[src/rtl/clk_meas_pkg.sv]
// Shared definitions for the clock duty meter.
//   cdm_state_t : measurement FSM states
//   DUTY_SCALE  : scale factor of the duty result (percent)
//   DUTY_W      : width of the duty result
package clk_meas_pkg;

  typedef enum logic [1:0] {
    IDLE      = 2'd0,
    WAIT_RISE = 2'd1,
    MEAS_HIGH = 2'd2,
    MEAS_LOW  = 2'd3
  } cdm_state_t;

  localparam int DUTY_SCALE = 100;
  localparam int DUTY_W     = 7;

endpackage

[src/rtl/clk_duty_meter_seq_divider.sv]
// seq_divider: restoring divider, one quotient bit per clock.
//   start    : loads operands and (re)starts; a start during a division
//              abandons it and its result is never published
//   dividend : DIVIDEND_W-bit numerator
//   divisor  : DIVISOR_W-bit denominator (caller guarantees non-zero)
//   done     : one-cycle pulse, DIVIDEND_W cycles after start
//   quotient : result of the last completed division, holds until next done
module seq_divider #(
  parameter int DIVIDEND_W = 23,
  parameter int DIVISOR_W  = 16
) (
  input  logic                  clk,
  input  logic                  rst,
  input  logic                  start,
  input  logic [DIVIDEND_W-1:0] dividend,
  input  logic [DIVISOR_W-1:0]  divisor,
  output logic                  done,
  output logic [DIVIDEND_W-1:0] quotient
);

  localparam int STEP_W = $clog2(DIVIDEND_W + 1);

  logic [DIVISOR_W:0]    rem, rem_sh, diff, rem_nx;
  logic [DIVIDEND_W-1:0] quo, quo_nx;
  logic [DIVISOR_W-1:0]  dvs;
  logic [STEP_W-1:0]     steps;

  // Shift the next dividend bit into the partial remainder and try a
  // subtraction; the MSB of diff is the borrow (remainder < divisor).
  always_comb begin
    rem_sh = {rem[DIVISOR_W-1:0], quo[DIVIDEND_W-1]};
    diff   = rem_sh - {1'b0, dvs};
    rem_nx = diff[DIVISOR_W] ? rem_sh : diff;
    quo_nx = {quo[DIVIDEND_W-2:0], ~diff[DIVISOR_W]};
  end

  always_ff @(posedge clk or posedge rst) begin
    if (rst) begin
      rem      <= '0;
      quo      <= '0;
      dvs      <= '0;
      steps    <= '0;
      done     <= 1'b0;
      quotient <= '0;
    end else begin
      done <= 1'b0;
      if (start) begin
        rem   <= '0;
        quo   <= dividend;
        dvs   <= divisor;
        steps <= STEP_W'(DIVIDEND_W);
      end else if (steps != '0) begin
        rem   <= rem_nx;
        quo   <= quo_nx;
        steps <= steps - 1'b1;
        if (steps == STEP_W'(1)) begin
          done     <= 1'b1;
          quotient <= quo_nx;
        end
      end
    end
  end

endmodule

[src/rtl/clk_duty_meter.sv]
// clk_duty_meter: measures period and high time of an asynchronous signal
// in clk cycles, one result per input period, back-to-back.
// Optional feature macro: CDM_DUTY_PCT_EN (adds duty_pct/duty_valid and a
// sequential divider).
//   clk, rst   : sampling clock, asynchronous active-high reset
//   en         : measurement enable; low aborts and parks the FSM in IDLE
//   sig_in     : signal under measurement (asynchronous)
//   period_cnt : last period in clk cycles
//   high_cnt   : last high time in clk cycles
//   meas_valid : one-cycle pulse when period_cnt/high_cnt update
//   fsm_state  : current FSM state (debug)
//   overflow   : sticky, a period exceeded 2^CNT_W-1; cleared by a result
//   duty_pct   : floor(high*100/period), clamped to 100 (macro only)
//   duty_valid : one-cycle pulse when duty_pct updates (macro only)
// Handshake: meas_valid and duty_valid are single-cycle strobes with no
// back-pressure; the data they qualify holds until the next strobe.
module clk_duty_meter
  import clk_meas_pkg::*;
#(
  parameter int CNT_W       = 16,
  parameter int SYNC_STAGES = 2    // must be >= 2
) (
  input  logic             clk,
  input  logic             rst,
  input  logic             en,
  input  logic             sig_in,
  output logic [CNT_W-1:0] period_cnt,
  output logic [CNT_W-1:0] high_cnt,
  output logic             meas_valid,
  output cdm_state_t       fsm_state,
  output logic             overflow
`ifdef CDM_DUTY_PCT_EN
  ,
  output logic [DUTY_W-1:0] duty_pct,
  output logic              duty_valid
`endif
);

  localparam logic [CNT_W-1:0] CNT_MAX = '1;

  logic [SYNC_STAGES-1:0] sync;
  logic                   s, s_d, rise_q, fall_q;
  cdm_state_t             state;
  logic [CNT_W-1:0]       pcnt, hcnt;
  logic                   close;

  assign s         = sync[SYNC_STAGES-1];
  assign fsm_state = state;
  // A rise seen in MEAS_LOW closes the current period and publishes it.
  assign close     = en && (state == MEAS_LOW) && rise_q;

  // Edge flags are registered; this shifts every edge by the same cycle so
  // counts are unaffected, and keeps the FSM off the synchronizer output.
  always_ff @(posedge clk or posedge rst) begin
    if (rst) begin
      sync   <= '0;
      s_d    <= 1'b0;
      rise_q <= 1'b0;
      fall_q <= 1'b0;
    end else begin
      sync   <= {sync[SYNC_STAGES-2:0], sig_in};
      s_d    <= s;
      rise_q <= s & ~s_d;
      fall_q <= ~s & s_d;
    end
  end

  always_ff @(posedge clk or posedge rst) begin
    if (rst) begin
      state      <= IDLE;
      pcnt       <= '0;
      hcnt       <= '0;
      period_cnt <= '0;
      high_cnt   <= '0;
      meas_valid <= 1'b0;
      overflow   <= 1'b0;
    end else begin
      meas_valid <= 1'b0;
      if (!en) begin
        state <= IDLE;
        pcnt  <= '0;
        hcnt  <= '0;
      end else begin
        unique case (state)
          IDLE: state <= WAIT_RISE;
          WAIT_RISE: begin
            // Partial cycle in progress at enable is discarded.
            if (rise_q) begin
              state <= MEAS_HIGH;
              pcnt  <= CNT_W'(1);
              hcnt  <= CNT_W'(1);
            end
          end
          MEAS_HIGH: begin
            // Saturation outranks the fall: both paths increment pcnt.
            if (pcnt == CNT_MAX) begin
              overflow <= 1'b1;
              state    <= WAIT_RISE;
              pcnt     <= '0;
              hcnt     <= '0;
            end else if (fall_q) begin
              state <= MEAS_LOW;
              pcnt  <= pcnt + 1'b1;
            end else begin
              pcnt <= pcnt + 1'b1;
              hcnt <= hcnt + 1'b1;
            end
          end
          MEAS_LOW: begin
            // The closing rise does not increment, so it cannot overflow.
            if (rise_q) begin
              period_cnt <= pcnt;
              high_cnt   <= hcnt;
              meas_valid <= 1'b1;
              overflow   <= 1'b0;
              state      <= MEAS_HIGH;
              pcnt       <= CNT_W'(1);
              hcnt       <= CNT_W'(1);
            end else if (pcnt == CNT_MAX) begin
              overflow <= 1'b1;
              state    <= WAIT_RISE;
              pcnt     <= '0;
              hcnt     <= '0;
            end else begin
              pcnt <= pcnt + 1'b1;
            end
          end
          default: state <= IDLE;
        endcase
      end
    end
  end

`ifdef CDM_DUTY_PCT_EN
  localparam int DIV_W = CNT_W + DUTY_W;

  logic [DIV_W-1:0] div_q;

  // Started from the same condition that latches the result, with the raw
  // counters as operands, so duty_valid lands exactly DIV_W cycles after
  // meas_valid.
  seq_divider #(
    .DIVIDEND_W(DIV_W),
    .DIVISOR_W (CNT_W)
  ) u_div (
    .clk     (clk),
    .rst     (rst),
    .start   (close),
    .dividend(DIV_W'(hcnt) * DIV_W'(DUTY_SCALE)),
    .divisor (pcnt),
    .done    (duty_valid),
    .quotient(div_q)
  );

  assign duty_pct = (div_q > DIV_W'(DUTY_SCALE)) ? DUTY_W'(DUTY_SCALE)
                                                 : div_q[DUTY_W-1:0];
`endif

endmodule

[config.mk]
export PLATFORM = asap7
export DESIGN_NAME = clk_duty_meter
export DESIGN_NICKNAME = d
export VERILOG_FILES = /design/src/rtl/clk_meas_pkg.sv /design/src/rtl/clk_duty_meter_seq_divider.sv /design/src/rtl/clk_duty_meter.sv
export SDC_FILE = /design/constraint.sdc
export NUM_CORES = 1
export LEC_CHECK = 0
export BUFFER_PORTS_ARGS = -buffer_cell BUFx2_ASAP7_75t_R
export CAP_MARGIN = 15
export CORE_ASPECT_RATIO = 0.6
export CORE_MARGIN = 0.5
export CORE_UTILIZATION = 45
export CORNER = TC
export CTS_BUF_LIST = BUFx4_ASAP7_75t_R BUFx8_ASAP7_75t_R
export DETAILED_ROUTE_END_ITERATION = 12
export GPL_TIMING_DRIVEN = 0
export PLACE_DENSITY = 0.66
export RECOVER_POWER = 50
export SYNTH_ARGS = -nofsm -noshare
export SYNTH_HDL_FRONTEND = slang
export SYNTH_SLANG_ARGS = --single-unit
[constraint.sdc]
# times in ps, capacitances in fF
create_clock -name clk -period 680 [get_ports clk]
set_input_delay 68 -clock clk [delete_from_list [all_inputs] [get_ports clk]]
set_output_delay 68 -clock clk [all_outputs]
set_load 1 [all_outputs]
Word level (Yosys, flattened, before mapping). Index checks and enable logic that the tools add are counted.

Equal/unequal tests: 9. Add/subtract/negate cells: 2. Reduce and logical (&&, ||, !) cells: 7. Magnitude comparators: 0. Multiply operators: 0. Muxes and demuxes: 24. Div/mod/pow operators: 0. Bitwise logic cells: 4. Shifts and indexed selects: 0.

Operators by type and width (count): $mux 16 (9); $pmux 16 s3 (2); $add 16x1->16 const B (2); $eq 16x16->1 const B (1); $mux 2 (6); $ne 4x4->1 const B (2); $pmux 2 s4 (1); $reduce_and 3->1 (2); $mux 1 (5); $eq 2x2->1 const B (2); $ne 4x1->1 const B (1); $ne 4x3->1 const B (1); $reduce_and 2->1 (2); $reduce_and 4->1 (1); $ne 3x3->1 const B (1); $and 1x1->1 (2); $eq 2x1->1 const B (1); $logic_not 2->1 (1); $not 1->1 (2); $pmux 1 s2 (1); $reduce_bool 2->1 (1).

Memory bits (read-only): 0. Latch bits: 0. Output and inout port bits: 36. Logic and storage cells: 57. Bits of input ports: 4. Bits in registers: 73. Memories: 0. Bits in writable memories: 0.

Logic depth before layout (Yosys ltp).
Word-level depth: 5. Mapped depth: 7.

Worst setup path after synthesis. No wires, ideal clock.

Path type: reg-to-reg. From: register pcnt[8]. To: register hcnt[11]. Setup time: 8.6 ps. Period minus slack after synthesis: 314.3 ps. Cell stages (with the launch flop): 7. Setup slack: 365.7 ps. Arrival time: 305.6 ps. Required time: 671.4 ps. Buffers on the path: 1. Path through: DFFASRHQNx1 > OR3x2 > OR5x1 > OA21x2 > OR3x2 > BUFx6f > AO221x2.

Longest elaborated chain between the ends: 4.

RTL lines: start: declaration (line clk_duty_meter.sv:44) `logic [CNT_W-1:0] pcnt, hcnt;`; start signal: assignment (line clk_duty_meter.sv:103) `pcnt <= pcnt + 1'b1;`; start signal: assignment (line clk_duty_meter.sv:105) `pcnt <= pcnt + 1'b1;`; start signal: assignment (line clk_duty_meter.sv:125) `pcnt <= pcnt + 1'b1;`; $eq 16x16->1 (*) (line clk_duty_meter.sv:96, clk_duty_meter.sv:119); $mux 16 (line clk_duty_meter.sv:96) `if (pcnt == CNT_MAX) begin`; $pmux 16 s3 (line clk_duty_meter.sv:84) `unique case (state)`; $mux 16 (line clk_duty_meter.sv:79) `if (!en) begin`; end signal: assignment (line clk_duty_meter.sv:106) `hcnt <= hcnt + 1'b1;`; end: declaration (line clk_duty_meter.sv:44).

Mark *: on every way between the ends. The rest lies on a longest branch, timed or not. A chain may end at the register's enable or synchronous reset.

Worst setup path after layout.
From: register pcnt[8]. To: register hcnt[8].

Same word-level chain as after synthesis.

==> metrics.csv <==
stage,metric,value,unit
outcome,status,completed,
power_and_ir_drop,seq_power_share,44.9,%
power_and_ir_drop,powerDensity,4170,nW/um^2
clock_network,cts_root_buffer,BUFx4,
clock_network,cts_setup_buffers,0,
floorplan,core,112,um^2
setup_path,worstSetupPathType,flip-flop to flip-flop,
synthesis,ys_seq_elements,73,
worst_hold_path,worstHoldPathCells,2,
routing,route.detailed.drc,0,
placed_design,portBuffers,39,
routing,routed_wl,939,um
global_routing,overflow,0,
floorplan,die_h,9.33,um
power_and_ir_drop,switchingPower,0.0827,mW
setup_path,arrival,393,ps
timing,worst_slew_pin_slew,140,ps
routing,drt-pass1-iter-count,4,
placed_design,hpwl,690,um
clock_network,clkSinkCount,73,
timing,hold_violations,0,
floorplan,die_w,14.9,um
setup_path,critPathMaxFanout,10,
timing,relSlewSlack,56.3,%
cells_and_area,antenna-diode-count,0,
cells_and_area,mostFrequentLayoutCells,"DFFASRHQNx1, TIEHIx1, INVx1",
synthesis,yosysSeqAreaShare,53.2,%
clock_network,clk_latency,63,ps
setup_path,ff2ff_path_depth,6,
timing,fin_crit,336,ps
timing,slew_violations,0,
global_routing,grt_pass1_vias,3007,
global_routing,grt_usage,8.64,%
timing,whs,21.3,ps
timing,setup_violations,0,
power_and_ir_drop,intPower,0.173,mW
power_and_ir_drop,p_leak,43.3,nW
synthesis,ys_types,29,
routing,ant_nets,0,
setup_path,cp-start-kind,flip-flop,
clock_network,cts_tree,built,
clock_network,clkTransAtPathRegs,22,ps
routing,drtIter0Drc,86,
routing,viasPerCell,6.69,
placed_design,place_congestion,0.532,
floorplan,start_util,46.5,%
timing,rsz0062_at_grt,false,
cells_and_area,fin_area,61.5,um^2
cells_and_area,layout-drive-gt1-share,31.4,%
timing,fin_tns_setup,0,ps
clock_network,clock_path_buffers,2,
global_routing,grt_pass1_wl,1510,um
global_routing,grt_max_degree,31,
timing,timing.fmax,2980,MHz
routing,dr_total_vias,3617,
floorplan,die-area,139,um^2
placed_design,place_area,60.4,um^2
floorplan,std_cell_rows,30,
power_and_ir_drop,max-vdd-ir-drop,1.05,mV
power_and_ir_drop,power,0.256,mW
job,maxCapViolCount,0,
timing,period_share,49.4,%
cells_and_area,area_growth,18.1,%
synthesis,netlist_instances,352,
synthesis,yosysWarningCount,1,
floorplan,io_pins,40,
cells_and_area,final_util,54.9,%
synthesis,syn_area_per_cell,0.148,um^2
power_and_ir_drop,power.share.clock,29.5,%
cells_and_area,nets,481,
routing,wl_per_cell,1.74,um
power_and_ir_drop,sw_frac_of_total,32.3,%
setup_path,worstSetupEndpointType,flip-flop,
synthesis,synthesis.area,52.0,um^2
timing,skew,4.28,ps
clock_network,htreeDepth,3,
power_and_ir_drop,combPwrFrac,25.7,%
worst_hold_path,hold_class,input port to flip-flop,
clock_network,cts_buffers,9,
setup_path,required,737,ps
==> logic make-up after synthesis <==
kind of cell / Yosys count / share of synthesized area, %
buf+inv: 75 / 7.32
compound gates: 74 / 16.0
xor+xnor: 5 / 1.54
simple gates: 124 / 21.9
other cells: 1 / 0.0841
flops: 73 / 53.2
==> cell type report <==
class	instances	area [um^2]
Sequential cell	73	27.7
Fill cell	610	50.5
Buffer	14	1.14
Tie cell	73	3.19
Clock buffer	10	1.09
Timing Repair Buffer	42	3.06
Inverter	61	2.67
Tap cell	60	1.75
Multi-Input combinational cell	203	20.5
Clock inverter	5	0.379
==> state kept, by name, summed over array words and instances (netlist names), 2 cells and up <==
name	flops
fsm_state	2
hcnt	16
high_cnt	16
pcnt	16
period_cnt	16
sync	2
==> critical path, cell delays in order, from the launching register on <==
cell,delay (ps)
DFFASRHQNx1,78
OR3x2,52
OR5x1,59
OA21x2,34
OR3x2,44
BUFx6f,25
AO221x2,36
==> synth_stat cells <==
library cell / number / share of area, %
AND2x2: 10 / 1.7
DFFASRHQNx1: 73 / 53
AO32x1: 4 / 0.90
OR5x2: 1 / 0.25
AND4x1: 3 / 0.59
OR3x2: 3 / 0.59
OR2x2: 5 / 0.84
INVx1: 61 / 5.1
OAI21x1: 7 / 1.6
AO21x1: 5 / 0.84
BUFx4f: 1 / 0.22
AND5x1: 2 / 0.45
TIEHIx1: 1 / 0.084
XOR2x2: 5 / 1.5
OR4x2: 1 / 0.22
AOI21x1: 1 / 0.22
OA21x2: 42 / 8.2
OR3x1: 15 / 2.5
OAI22x1: 2 / 0.56
NOR3x1: 2 / 0.62
BUFx2: 12 / 1.7
BUFx6f: 1 / 0.28
NAND2x1: 42 / 7.1
AO221x2: 9 / 2.8
OR5x1: 1 / 0.22
OA211x2: 4 / 0.90
NOR2x1: 9 / 1.5
AND3x1: 21 / 3.5
OR4x1: 9 / 1.8
==> worst paths after layout <==
kind / start / end / slack [ps]
setup / recovery: pcnt[8]$_DFFE_PP0P_ / hcnt[8]$_DFFE_PP0P_ / 344
hold / removal: sig_in / sync[0]$_DFF_PP0_ / 21
setup reg to reg: pcnt[8]$_DFFE_PP0P_ / hcnt[8]$_DFFE_PP0P_ / 344
hold reg to reg: sync[0]$_DFF_PP0_ / sync[1]$_DFF_PP0_ / 48
max in group asynchronous: rst / sync[1]$_DFF_PP0_ / 439
min in group asynchronous: rst / high_cnt[6]$_DFFE_PP0P_ / 30
==> stage by stage <==
| step | worst slack, ps | instances |
|---|---|---|
| floorplan | 366 | 424 |
| global placement | 352 | 523 |
| detailed placement | 351 | 525 |
| CTS | 345 | 540 |
| global route | 337 | 541 |
| finish | 344 | 541 |
==> power by group through the flow <==
stage	logic, mW	registers (mW)	clock network (mW)
2_1_floorplan	0.0449	0.117	0
6_report	0.0657	0.115	0.0755
3_5_place_dp	0.0669	0.118	0
4_1_cts	0.0672	0.115	0.0772
5_1_grt	0.0698	0.116	0.0811
3_3_place_gp	0.0654	0.118	0
==> per-layer routing <==
layer | up-vias | track usage [%] | wire length [um]
M4 | 29 | 3.43 | 102
M7 | - | 0 | 0
M3 | 231 | 13.7 | 397
M5 | 0 | 2.20 | 19
M1 | 1344 | - | -
M6 | 0 | 0 | 0
M2 | 2013 | 23.7 | 419
==> repair_timing <==
| action | CTS | global route |
|---|---|---|
| endpoints found under the setup margin | 0 | 0 |
| resized for setup | 0 | 0 |
| hold endpoints to repair | 0 | 1 |
| hold buffers | 0 | 1 |
Power figures use the tool's default switching activity.
